==> config.mk <==
export PLATFORM = ihp-sg13g2
export DESIGN_NAME = ifetch_flat
export DESIGN_NICKNAME = d
export VERILOG_FILES = /design/src/rtl/ifetch_if.sv /design/src/rtl/ifetch.sv /design/src/flat_wrapper.sv
export SDC_FILE = /design/constraint.sdc
export NUM_CORES = 1
export LEC_CHECK = 0
export BUFFER_PORTS_ARGS = -buffer_cell sg13g2_buf_2
export CELL_PAD_IN_SITES_DETAIL_PLACEMENT = 0
export CELL_PAD_IN_SITES_GLOBAL_PLACEMENT = 1
export CORE_ASPECT_RATIO = 1.5
export CORE_MARGIN = 20
export CORE_UTILIZATION = 54
export DETAILED_ROUTE_END_ITERATION = 8
export GPL_TIMING_DRIVEN = 0
export MAX_ROUTING_LAYER = Metal4
export PLACE_DENSITY_LB_ADDON = 0.1
export SETUP_SLACK_MARGIN = 0.4
export SYNTH_ARGS = -nofsm -noshare
export SYNTH_HDL_FRONTEND = slang
export SYNTH_SLANG_ARGS = --single-unit
==> constraint.sdc <==
create_clock -name clk_w_i -period 3.2 [get_ports clk_w_i]
set_input_delay 0.16 -clock clk_w_i [delete_from_list [all_inputs] [get_ports clk_w_i]]
set_output_delay 0.16 -clock clk_w_i [all_outputs]
set_load 0.005 [all_outputs]
==> src/rtl/ifetch_if.sv <==
// ifetch_if: fetch-unit bus bundle (redirect, imem request/response, decode stream)
interface ifetch_if;
    logic        redir_w_i;
    logic [31:0] redir_pc_w_i;
    logic        imem_req_w_o;
    logic [31:0] imem_addr_w_o;
    logic        imem_gnt_w_i;
    logic        imem_rvalid_w_i;
    logic [31:0] imem_rdata_w_i;
    logic        instr_valid_w_o;
    logic [31:0] instr_w_o;
    logic [31:0] instr_pc_w_o;
    logic        instr_ready_w_i;
    modport master (
        input  redir_w_i, redir_pc_w_i, imem_gnt_w_i, imem_rvalid_w_i, imem_rdata_w_i, instr_ready_w_i,
        output imem_req_w_o, imem_addr_w_o, instr_valid_w_o, instr_w_o, instr_pc_w_o
    );
    modport slave (
        output redir_w_i, redir_pc_w_i, imem_gnt_w_i, imem_rvalid_w_i, imem_rdata_w_i, instr_ready_w_i,
        input  imem_req_w_o, imem_addr_w_o, instr_valid_w_o, instr_w_o, instr_pc_w_o
    );
endinterface

==> src/rtl/ifetch.sv <==
// ifetch: instruction fetch unit with credit-limited imem requests and a pc/instr FIFO
// Redirects flush the FIFO and count the in-flight responses that must be squashed.
module ifetch #(
    parameter logic [31:0] RESET_VECTOR = 32'h0000_0000,
    parameter int          DEPTH        = 4
) (
    input logic      clk_w_i,
    input logic      res_w_i_l,
    ifetch_if.master bus
);
    localparam int AW = $clog2(DEPTH);
    localparam int CW = AW + 1;
    logic [31:0]   fpc_q, fpc_d, rpc_q, rpc_d;
    logic [CW-1:0] out_q, out_d, disc_q, disc_d, count_q, count_d;
    logic [AW-1:0] wr_q, wr_d, rd_q, rd_d;
    logic [31:0]   pc_mem_q [DEPTH];
    logic [31:0]   pc_mem_d [DEPTH];
    logic [31:0]   ins_mem_q [DEPTH];
    logic [31:0]   ins_mem_d [DEPTH];
    logic [CW:0]   credit;
    logic          req, fire, push, pop, valid, rv;
    always_comb begin
        rv = bus.imem_rvalid_w_i;
        // in-flight plus buffered never exceeds DEPTH, so a push always finds room
        credit = {1'b0, out_q} + {1'b0, count_q};
        req = res_w_i_l & ~bus.redir_w_i & (int'(credit) < DEPTH);
        valid = (count_q != '0) & ~bus.redir_w_i;
        fire = req & bus.imem_gnt_w_i;
        push = rv & (disc_q == '0) & ~bus.redir_w_i;
        pop = valid & bus.instr_ready_w_i;
        fpc_d = fire ? fpc_q + 32'd4 : fpc_q;
        rpc_d = push ? rpc_q + 32'd4 : rpc_q;
        out_d = out_q + CW'(fire) - CW'(rv);
        disc_d = (rv && disc_q != '0) ? disc_q - CW'(1) : disc_q;
        count_d = count_q + CW'(push) - CW'(pop);
        wr_d = push ? wr_q + AW'(1) : wr_q;
        rd_d = pop ? rd_q + AW'(1) : rd_q;
        pc_mem_d = pc_mem_q;
        ins_mem_d = ins_mem_q;
        if (push) begin
            pc_mem_d[wr_q] = rpc_q;
            ins_mem_d[wr_q] = bus.imem_rdata_w_i;
        end
        if (bus.redir_w_i) begin
            fpc_d = bus.redir_pc_w_i;
            rpc_d = bus.redir_pc_w_i;
            disc_d = out_q - CW'(rv);
            count_d = '0;
            wr_d = '0;
            rd_d = '0;
        end
    end
    always_ff @(posedge clk_w_i) begin
        if (!res_w_i_l) begin
            fpc_q <= RESET_VECTOR;
            rpc_q <= RESET_VECTOR;
            out_q <= '0;
            disc_q <= '0;
            count_q <= '0;
            wr_q <= '0;
            rd_q <= '0;
        end else begin
            fpc_q <= fpc_d;
            rpc_q <= rpc_d;
            out_q <= out_d;
            disc_q <= disc_d;
            count_q <= count_d;
            wr_q <= wr_d;
            rd_q <= rd_d;
        end
        pc_mem_q <= pc_mem_d;
        ins_mem_q <= ins_mem_d;
    end
    assign bus.imem_req_w_o = req;
    assign bus.imem_addr_w_o = fpc_q;
    assign bus.instr_valid_w_o = valid;
    assign bus.instr_w_o = ins_mem_q[rd_q];
    assign bus.instr_pc_w_o = pc_mem_q[rd_q];
endmodule
==> src/flat_wrapper.sv <==
// flat-port wrapper written by rule: the top's interface ports become plain ports
module ifetch_flat 
#(
    parameter logic [31:0] RESET_VECTOR = 32'h0000_0000,
    parameter int          DEPTH        = 4
)
  (clk_w_i, res_w_i_l, bus_redir_w_i, bus_redir_pc_w_i, bus_imem_gnt_w_i, bus_imem_rvalid_w_i, bus_imem_rdata_w_i, bus_instr_ready_w_i, bus_imem_req_w_o, bus_imem_addr_w_o, bus_instr_valid_w_o, bus_instr_w_o, bus_instr_pc_w_o);
  ifetch_if bus_i ();
  input logic clk_w_i;
  input logic res_w_i_l;
  input wire logic [$bits(bus_i.redir_w_i)-1:0] bus_redir_w_i;
  input wire logic [$bits(bus_i.redir_pc_w_i)-1:0] bus_redir_pc_w_i;
  input wire logic [$bits(bus_i.imem_gnt_w_i)-1:0] bus_imem_gnt_w_i;
  input wire logic [$bits(bus_i.imem_rvalid_w_i)-1:0] bus_imem_rvalid_w_i;
  input wire logic [$bits(bus_i.imem_rdata_w_i)-1:0] bus_imem_rdata_w_i;
  input wire logic [$bits(bus_i.instr_ready_w_i)-1:0] bus_instr_ready_w_i;
  output wire logic [$bits(bus_i.imem_req_w_o)-1:0] bus_imem_req_w_o;
  output wire logic [$bits(bus_i.imem_addr_w_o)-1:0] bus_imem_addr_w_o;
  output wire logic [$bits(bus_i.instr_valid_w_o)-1:0] bus_instr_valid_w_o;
  output wire logic [$bits(bus_i.instr_w_o)-1:0] bus_instr_w_o;
  output wire logic [$bits(bus_i.instr_pc_w_o)-1:0] bus_instr_pc_w_o;
  assign bus_i.redir_w_i = bus_redir_w_i;
  assign bus_i.redir_pc_w_i = bus_redir_pc_w_i;
  assign bus_i.imem_gnt_w_i = bus_imem_gnt_w_i;
  assign bus_i.imem_rvalid_w_i = bus_imem_rvalid_w_i;
  assign bus_i.imem_rdata_w_i = bus_imem_rdata_w_i;
  assign bus_i.instr_ready_w_i = bus_instr_ready_w_i;
  assign bus_imem_req_w_o = bus_i.imem_req_w_o;
  assign bus_imem_addr_w_o = bus_i.imem_addr_w_o;
  assign bus_instr_valid_w_o = bus_i.instr_valid_w_o;
  assign bus_instr_w_o = bus_i.instr_w_o;
  assign bus_instr_pc_w_o = bus_i.instr_pc_w_o;
  ifetch #(.RESET_VECTOR(RESET_VECTOR), .DEPTH(DEPTH)) u_core (.clk_w_i(clk_w_i), .res_w_i_l(res_w_i_l), .bus(bus_i));
endmodule
==> results of run 1 <==
==> final timing paths <==
path	start	to	slack, ns	depth (start not counted)
max	u_core.disc_q[0]	u_core.ins_mem_q[69]	0.95	9
min reg2reg	u_core.pc_mem_q[41]	u_core.pc_mem_q[41]	0.29	2
min	bus_redir_pc_w_i[0]	u_core.bus.imem_addr_w_o[0]	0.09	3
max reg2reg	u_core.disc_q[0]	u_core.ins_mem_q[69]	0.95	9
==> cell families (layout without fill, tap and decap cells) <==
family / count (synthesis) / in the layout
xor+xnor: 51 / 51
flops: 331 / 331
other cells: 1 / 331
buf+inv: 131 / 427
simple gates: 229 / 229
mux: 319 / 319
compound gates: 117 / 117
==> area by class of cell <==
cell class | instances | area share
Sequential cell | 331 | 0.450
Timing Repair Buffer | 238 | 0.0563
Multi-Input combinational cell | 716 | 0.310
Buffer | 117 | 0.0418
Tie cell | 331 | 0.0667
Clock buffer | 58 | 0.0731
Inverter | 14 | 0.00212
==> flip-flops by register name, summed over array words and instances, names as in the netlist <==
name	flops
u_core.bus.imem_addr_w_o	31
u_core.count_q	3
u_core.disc_q	3
u_core.ins_mem_q	128
u_core.out_q	3
u_core.pc_mem_q	128
u_core.rd_q	2
u_core.rpc_q	31
u_core.wr_q	2
==> synthesized netlist by cell type, drive strengths merged <==
cell	instances
nand4	15
mux4	64
nor4	37
nor3	27
nand3	24
and4	18
a21oi	63
mux2	255
dfrbpq	331
inv	14
xnor2	44
nand2	40
o21ai	43
and2	13
nand2b	4
buf	117
tiehi	1
xor2	7
or4	1
a221oi	2
nor2b	7
a21o	6
nor2	26
a22oi	3
nand3b	1
or2	9
and3	7
==> critical path: stages (launching register included) <==
cell and delay, ns:
dfrbpq_1 0.18, nand2b_2 0.14, nor4_2 0.31, nand2_1 0.19, nor2_2 0.09, buf_8 0.10
buf_1 0.44, buf_16 0.19, buf_1 0.25, mux2_1 0.23
==> layer usage <==
layer   vias to the layer above  GRT usage  wire length, microns
Metal2                     4964      0.286                 34100
Metal5                        -          -                     0
Metal4                        0    0.00331                  1610
Metal1                     5552          -                     -
Metal3                      205      0.149                 23700
==> stage by stage <==
stage	instances	hold slack [ns]	power [W]	cell area (sq um)
final	1805	0.0869	0.0112	36000
after global routing	1805	0.0461	0.0115	36000
after CTS	1805	0.0416	0.0112	36000
after detailed placement	1747	0.280	0.00733	33400
after global placement	1674	0.274	0.00729	32800
after floorplan	1509	0.262	0.00690	31300
==> power groups by stage <==
stage	registers, W	clock network [W]	logic [W]
floorplan	0.00628	0	0.000623
global placement	0.00632	0	0.000967
detailed placement	0.00634	0	0.000998
CTS	0.00629	0.00394	0.00101
global route	0.00632	0.00409	0.00109
finish	0.00629	0.00391	0.000996
==> placed cells by master (no fill, tap or decap), types with 38 or more instances in the layout <==
| cell type | netlist | layout |
|---|---|---|
| o21ai_1 | 43 | 43 |
| buf_16 | 6 | 64 |
| mux2_1 | 255 | 255 |
| mux4_1 | 64 | 64 |
| a21oi_1 | 63 | 63 |
| buf_2 | 28 | 193 |
| nand2_1 | 38 | 38 |
| xnor2_1 | 44 | 44 |
| dfrbpq_1 | 331 | 331 |
| buf_1 | 51 | 124 |
| tiehi | 1 | 331 |
==> metrics.cfg, run 1 <==
[timing]
tightest_slew_ns = 0.561
fin_setup_tns_ns = 0
drv_fanout = 0
relSlewSlack = 0.776
setup_viol = 0
min_period_ns = 2.25
rsz0062_at_grt = false
finalCritPeriodShare = 0.702
final-max-slew-violation-count = 0
fin_worst_skew_ns = 0.00905
fmax_ghz = 0.445
layout_setup_ws_ns = 0.953
hold_viol = 0

[placement]
post-place-ws_ns = 0.968
numPortBuffers = 165
place.gp.congestion = 0.677
place_hpwl_microns = 47000

[finish]
nFillCells = 2359
area_growth_pct = 24.4
regArea_sq_um = 16200
drive_gt1_frac = 0.165
multi_input_area_sq_um = 11100
post-route-util = 0.682
fin_nets = 1870
antennaDiodeCount = 0

[pwr]
leakage_nw = 1300
power_density_nw_per_um2 = 311
switching_power_w = 0.00184
intPower_w = 0.00936
ir_drop_mv = 9.49
seq_power_share = 0.562
pwr-share-comb = 0.089
netSwitchingFraction = 0.164
pwr-share-clk = 0.349

[die]
die_x_microns = 229
core_sq_um = 52800
die_y_microns = 324
die_area_sq_um = 74100
start_util = 0.549
rows = 74
taps = 0
io_pins = 168

[route]
drtAntennaViolNets = 0
wl_per_cell_microns = 32.9
route.final.wire_length_microns = 59400
drt_iter0_drc = 448
drc = 0
drtPass1Iterations = 4
viasPerCell = 5.94
dr_total_vias = 10721

[synthesis]
synth_compound_area_frac = 0.0380
yosys_warnings = 1
yosysSeqAreaShare = 0.560
netlist_instances = 1179
synth_comb_area_leader = multiplexers
synth_top_cell_by_area = dfrbpq_1
synth.ff_latch_count = 331
synth.mux.area_fraction = 0.244
yosys.area_share.simple = 0.0774
synth_xor_area_frac = 0.0256
synth_top_area_share = 0.560
syn_avg_cell_area_sq_um = 24.6
ys_types = 36
yosys-top-cells-area = dfrbpq_1, mux2_1, mux4_1, xnor2_1, a21oi_1
syn-cell-area_sq_um = 29000

[clock_tree]
cts_made_buffers = 51
insertion_delay_ns = 0.28
postCtsHoldBufs = 0
ctsHtreeMaxLevel = 3
clock_path_buffers = 3
postCtsSetupBuffers = 0
cts_resized = 0
cts_tree = done
clkSinkCount = 331
clk_pin_slew_ns = 0.03
cts_root_buf = buf_16

[global_route]
grt_pass1_wl_microns = 88000
grt_pass1_vias = 11366
grt.total_usage = 0.146
grt_max_degree = 9
grt_antenna_before_repair = 0
overflow = 0

[job]
drv_cap = 0

[worst_setup_path]
cp-start-kind = flip-flop
end_kind = flip-flop
crit_required_ns = 3.35
path_max_fanout = 8
arrival_ns = 2.40
critical_path_class = flip-flop to flip-flop

[outcome]
status = finished, final reports clean

[worst_hold_path]
hold_class = primary input to flip-flop

Power figures use the tool's default switching activity.
==> run 2: changes to the inputs <==
CORE_UTILIZATION = 50   (was 54)
clock period = 2.2 ns   (was 3.2 ns; I/O delays follow)
==> run 2 against run 1 <==
Sequential cell count unchanged; sequential power is 45% higher; design area up 0.32%; critical endpoint is now u_core.ins_mem_q[117]; highest routed layer unchanged; sequential share of layout area decreased by 0.14 points; first-iteration DRC count rose by 19%; clock skew shrank 0.0024 ns; cell count barely moved; utilization decreased by 4.9 points; clock-buffer cell count stayed put.
==> metrics.cfg, run 2 (synthesis gave the netlist of run 1 again) <==
[route]
wl_per_cell_microns = 32.9  ; about the same
route.final.wire_length_microns = 59400  ; about the same
drtPass1Iterations = 5  ; was 4
dr_total_vias = 10718  ; was 10721
viasPerCell = 5.93  ; was 5.94
drc = 0  ; unchanged
drtAntennaViolNets = 0  ; unchanged
drt_iter0_drc = 532  ; was 448

[global_route]
overflow = 0  ; unchanged
grt_max_degree = 9  ; unchanged
grt_pass1_vias = 11646  ; was 11366
grt.total_usage = 0.136  ; was 0.146
grt_pass1_wl_microns = 88500  ; was 88000 microns
grt_antenna_before_repair = 0  ; unchanged

[worst_setup_path]
r2r_slack_ns = 0.49  ; was 0.95 ns
cp-start-kind = flip-flop  ; unchanged
end_kind = flip-flop  ; unchanged
crit_end = u_core.ins_mem_q[117]  ; was u_core.ins_mem_q[69]
critical_path_class = flip-flop to flip-flop  ; unchanged
crit_slowest_cell = mux2_1  ; was buf_1
reg2reg_depth = 10  ; was 9
r2r_start = u_core.disc_q[0]  ; unchanged
critical_path.startpoint = u_core.disc_q[0]  ; unchanged
crit_required_ns = 2.35  ; was 3.35 ns
arrival_ns = 1.87  ; was 2.40 ns
path_cells = nor2b_1 > and2_1 > buf_2 > nand2_1 > nor3_1 > buf_4 > buf_4 > buf_8 > buf_2 > mux2_1  ; was nand2b_2 > nor4_2 > nand2_1 > nor2_2 > buf_8 > buf_1 > buf_16 > buf_1 > mux2_1
r2r-end = u_core.ins_mem_q[117]  ; was u_core.ins_mem_q[69]
worst_path_largest_cell_delay_ns = 0.20  ; was 0.44 ns
path_max_fanout = 8  ; unchanged

[pwr]
ir_drop_mv = 7.22  ; was 9.49 mV
leakage_nw = 1560  ; was 1300 nW
pwr-share-clk = 0.349  ; about the same
switching_power_w = 0.00268  ; was 0.00184 W
power_density_nw_per_um2 = 451  ; was 311 nW/um^2
intPower_w = 0.0136  ; was 0.00936 W
netSwitchingFraction = 0.164  ; about the same
seq_power_share = 0.562  ; about the same
pwr-share-comb = 0.089  ; about the same

[timing]
holdWs_ns = 0.0318  ; was 0.0869 ns
final-max-slew-violation-count = 0  ; unchanged
finalCritPeriodShare = 0.779  ; was 0.702
fmax_ghz = 0.584  ; was 0.445 GHz
rsz0062_at_grt = true  ; was false
hold_viol = 0  ; unchanged
layout_setup_ws_ns = 0.486  ; was 0.953 ns
tightest_slew_ns = 0.446  ; was 0.561 ns
setup_viol = 0  ; unchanged
min_period_ns = 1.71  ; was 2.25 ns
fin_setup_tns_ns = 0  ; unchanged
relSlewSlack = 0.822  ; was 0.776
drv_fanout = 0  ; unchanged
fin_worst_skew_ns = 0.00664  ; was 0.00905 ns

[die]
die_area_sq_um = 79100  ; was 74100 sq um
rows = 77  ; was 74
start_util = 0.508  ; was 0.549
taps = 0  ; unchanged
die_x_microns = 236  ; was 229 microns
core_sq_um = 57000  ; was 52800 sq um
die_y_microns = 335  ; was 324 microns
io_pins = 168  ; unchanged

[placement]
place.gp.congestion = 0.658  ; was 0.677
numPortBuffers = 165  ; unchanged
place_hpwl_microns = 47100  ; was 47000 microns
dpl.cell_count = 1747  ; unchanged
post-place-ws_ns = -0.0502  ; was 0.968 ns

[clock_tree]
ctsHtreeMaxLevel = 3  ; unchanged
clkSinkCount = 331  ; unchanged
clock_path_buffers = 3  ; unchanged
cts_made_buffers = 51  ; unchanged
insertion_delay_ns = 0.28  ; about the same
cts_root_buf = buf_16  ; unchanged
clk_pin_slew_ns = 0.03  ; about the same
cts_tree = done  ; unchanged
postCtsHoldBufs = 0  ; unchanged

[finish]
antennaDiodeCount = 0  ; unchanged
area_growth_pct = 24.8  ; was 24.4%
final_cells = 1806  ; was 1805
final_cell_mix = dfrbpq_1, tiehi, mux2_1  ; unchanged
fin_nets = 1871  ; was 1870
drive_gt1_frac = 0.184  ; was 0.165
post-route-util = 0.634  ; was 0.682
top_regs = u_core.ins_mem_q: 128 flops, u_core.pc_mem_q: 128 flops  ; unchanged
nFillCells = 2693  ; was 2359

[job]
drv_cap = 0  ; unchanged

[worst_hold_path]
hold_class = primary input to flip-flop  ; unchanged

[outcome]
status = finished, final reports clean  ; unchanged

==> run 2: layout make-up <==
class	instances	area (sq um)	share of cell area
clock buffers	58	2630	0.0728
flip-flops and latches	331	16200	0.449
multi-input cells	716	11200	0.309
plain buffers	117	1510	0.0417
repair buffers	239	2130	0.0591
tie cells	331	2400	0.0665
inverters	14	76.2	0.00211
==> run 2: power by group through the flow <==
stage	clock network [W]	registers, W	logic, W
final	0.00569	0.00915	0.00146
after global placement	0	0.00920	0.00142
after global routing	0.00594	0.00919	0.00161
after floorplan	0	0.00914	0.000905
after CTS	0.00573	0.00915	0.00148
after detailed placement	0	0.00922	0.00147
==> run 2: per-layer routing <==
layer   part of all wire  global-route usage  vias to the layer above  wire length, microns
Metal1                 -                   -                     5558                     -
Metal2              0.57               0.260                     4983                 33700
Metal3              0.40               0.142                      177                 23900
Metal4             0.030             0.00391                        0                  1760
Metal5                 0                   -                        -                     0
==> run 2: metrics by stage <==
step	power [W]	instance area, sq um
2_1_floorplan	0.0100	31300
4_1_cts	0.0164	36100
6_report	0.0163	36100
3_5_place_dp	0.0107	33400
3_3_place_gp	0.0106	32800
5_1_grt	0.0167	36100
==> run 2: critical path: cells and delay by family, from the launching register on <==
| kind | cells | cell delay (ns) |
|---|---|---|
| buf+inv | 5 | 0.71 |
| flops | 1 | 0.18 |
| mux | 1 | 0.20 |
| simple gates | 4 | 0.49 |
==> run 2: worst min-delay path by stage <==
stage                                 startpoint                     endpoint  slack [ns]  cells past startpoint
after floorplan              bus_redir_pc_w_i[0]  u_core.bus.imem_addr_w_o[0]        0.22                      2
after global placement       u_core.pc_mem_q[14]          u_core.pc_mem_q[14]        0.28                      2
after detailed placement     u_core.pc_mem_q[11]          u_core.pc_mem_q[11]        0.28                      2
after CTS                 bus_imem_rdata_w_i[27]         u_core.ins_mem_q[27]        0.01                      2
after global routing      bus_imem_rdata_w_i[23]         u_core.ins_mem_q[87]       0.006                      2
final                        bus_redir_pc_w_i[1]              u_core.rpc_q[1]        0.03                      3
==> run 2: timing repair <==
item / CTS / global route
cloned: 0 / 0
setup endpoints to repair: 171 / 141
pin swaps: 1 / 1
setup buffers: 1 / 0
resized for setup: 25 / 17
==> run 3: changes to the inputs <==
clock period = 1.7 ns   (was 2.2 ns; I/O delays follow)
==> run 3 against run 2 <==
Sequential share of layout area shrank 6.3 points; highest routed layer unchanged; largest power group unchanged; largest cell class unchanged; hold slack lost 0.0013 ns; non-clock buffer count grew 164; register-to-register slack lost 0.23 ns.
==> metrics.cfg, run 3 (synthesis gave the netlist of run 1 again) <==
[outcome]
status = finished, final reports clean  ; unchanged

[worst_hold_path]
hold_class = primary input to flip-flop  ; unchanged

[route]
drtPass1Iterations = 5  ; unchanged
viasPerCell = 5.89  ; was 5.93
drc = 0  ; unchanged
drtAntennaViolNets = 0  ; unchanged
route.final.wire_length_microns = 67200  ; was 59400 microns
wl_per_cell_microns = 34.1  ; was 32.9 microns
dr_total_vias = 11606  ; was 10718
drt_iter0_drc = 661  ; was 532

[worst_setup_path]
path_max_fanout = 8  ; unchanged
end_kind = flip-flop  ; unchanged
crit_required_ns = 1.86  ; was 2.35 ns
path_cells = nand2b_2 > nor4_2 > buf_2 > nand3_1 > buf_8 > buf_16 > buf_16 > buf_16 > buf_16 > mux2_1  ; was nor2b_1 > and2_1 > buf_2 > nand2_1 > nor3_1 > buf_4 > buf_4 > buf_8 > buf_2 > mux2_1
worst_path_largest_cell_delay_ns = 0.18  ; was 0.20 ns
cp_num_buf_inv = 6  ; was 5
crit_family = buffers and inverters  ; unchanged
crit_slowest_cell = dfrbpq_2  ; was mux2_1
critical_path_class = flip-flop to flip-flop  ; unchanged
arrival_ns = 1.60  ; was 1.87 ns
cp-start-kind = flip-flop  ; unchanged
crit_top_cell = buf_16

[timing]
min_period_ns = 1.44  ; was 1.71 ns
hold_viol = 0  ; unchanged
final-max-slew-violation-count = 0  ; unchanged
drv_fanout = 0  ; unchanged
relSlewSlack = 0.800  ; was 0.822
fin_worst_skew_ns = 0.00629  ; was 0.00664 ns
tightest_slew_ns = 0.501  ; was 0.446 ns
finalCritPeriodShare = 0.848  ; was 0.779
fmax_ghz = 0.694  ; was 0.584 GHz
setup_viol = 0  ; unchanged
rsz0062_at_grt = true  ; unchanged

[clock_tree]
cts_tree = done  ; unchanged
clk_pin_slew_ns = 0.03  ; about the same
clock_path_buffers = 3  ; unchanged
ctsHtreeMaxLevel = 3  ; unchanged
cts_root_buf = buf_16  ; unchanged
clkSinkCount = 331  ; unchanged
insertion_delay_ns = 0.28  ; about the same
cts_made_buffers = 51  ; unchanged

[finish]
nFillCells = 2173  ; was 2693
area_growth_pct = 45.7  ; was 24.8%
final_area_sq_um = 42200  ; was 36100 sq um
fin_nets = 2035  ; was 1871
final_common_cell = tiehi
top_regs = u_core.ins_mem_q: 128 flops, u_core.pc_mem_q: 128 flops  ; unchanged
post-route-util = 0.740  ; was 0.634
antennaDiodeCount = 0  ; unchanged
final_cell_mix = tiehi, dfrbpq_1, mux2_1  ; was dfrbpq_1, tiehi, mux2_1
drive_gt1_frac = 0.264  ; was 0.184

[global_route]
grt_max_degree = 9  ; unchanged
grt_pass1_wl_microns = 93300  ; was 88500 microns
overflow = 0  ; unchanged
grt_pass1_vias = 12129  ; was 11646
grt.total_usage = 0.143  ; was 0.136
grt_antenna_before_repair = 0  ; unchanged

[pwr]
netSwitchingFraction = 0.170  ; was 0.164
intPower_w = 0.0179  ; was 0.0136 W
power_density_nw_per_um2 = 510  ; was 451 nW/um^2
ir_drop_mv = 7.96  ; was 7.22 mV
p_total_w = 0.0215  ; was 0.0163 W
pwr-share-clk = 0.345  ; was 0.349
pwr-share-comb = 0.103  ; was 0.089
seq_power_share = 0.552  ; was 0.562
switching_power_w = 0.00366  ; was 0.00268 W
leakage_nw = 1370  ; was 1560 nW

[die]
die_area_sq_um = 79100  ; unchanged
rows = 77  ; unchanged
core_sq_um = 57000  ; unchanged
io_pins = 168  ; unchanged
die_y_microns = 335  ; unchanged
die_x_microns = 236  ; unchanged
start_util = 0.508  ; unchanged
taps = 0  ; unchanged

[job]
drv_cap = 0  ; unchanged

[placement]
place.gp.congestion = 0.658  ; unchanged
place_hpwl_microns = 47100  ; unchanged
numPortBuffers = 165  ; unchanged
place_area_sq_um = 33400  ; unchanged

## run 3: cell count changes in the layout (fill, tap and decap cells not counted), moves of 5 or more
cell	delta
a21oi_1	-5
a21oi_2	+5
buf_1	+24
buf_16	+92
buf_2	-17
buf_8	+45
dfrbpq_1	-23
dfrbpq_2	+23
dlygate4sd3_1	+23
nor3_1	-8
nor3_2	+8
nor4_1	-29
nor4_2	+29
## run 3: layer usage
layer   vias up  routed length [microns]  part of all wire  global-route usage
Metal5        -                        0                 0                   -
Metal4        0                     2140             0.032             0.00304
Metal3      257                    25500              0.38               0.146
Metal2     5442                    39600              0.59               0.280
Metal1     5907                        -                 -                   -
## run 3: final timing paths
kind | slack, ns | cells after the start | from | end
hold reg to reg | 0.28 | 2 | u_core.pc_mem_q[11] | u_core.pc_mem_q[11]
setup / recovery | 0.26 | 10 | u_core.disc_q[0] | u_core.pc_mem_q[21]
hold / removal | 0.03 | 2 | bus_imem_rdata_w_i[8] | u_core.ins_mem_q[72]
setup reg to reg | 0.26 | 10 | u_core.disc_q[0] | u_core.pc_mem_q[21]
## run 3: repair_timing
| action | CTS | global route |
|---|---|---|
| hold endpoints to repair | 48 | 4 |
| gates resized for setup | 305 | 170 |
| pin swaps | 17 | 45 |
| endpoints found under the setup margin | 365 | 353 |
| hold buffers | 19 | 4 |
| setup buffers | 71 | 71 |
## run 3: cell type report
type                    instances  area, sq um  area share
plain buffers                 117         2600      0.0617
clock buffers                  58         2630      0.0624
repair buffers                403         6620       0.157
flip-flops and latches        331        16300       0.386
multi-input cells             716        11600       0.274
inverters                      14         76.2     0.00181
tie cells                     331         2400      0.0570
## run 3: through the flow
| stage | TNS, ns | hold WS, ns | cells | setup WS [ns] |
|---|---|---|---|---|
| 3_3_place_gp | 0 | 0.277 | 1674 | 0.197 |
| 2_1_floorplan | 0 | 0.195 | 1509 | 0.467 |
| 4_1_cts | 0 | 0.00121 | 1895 | 0.303 |
| 5_1_grt | 0 | -0.0210 | 1970 | 0.172 |
| 3_5_place_dp | -54.45 | 0.281 | 1747 | -0.550 |
| 6_report | 0 | 0.0305 | 1970 | 0.259 |
## run 3: power by group through the flow
stage	Combinational, W	Sequential (W)	Clock, W
global placement	0.00184	0.0119	0
finish	0.00221	0.0119	0.00743
global route	0.00240	0.0119	0.00775
detailed placement	0.00190	0.0119	0
floorplan	0.00117	0.0118	0
CTS	0.00203	0.0119	0.00741
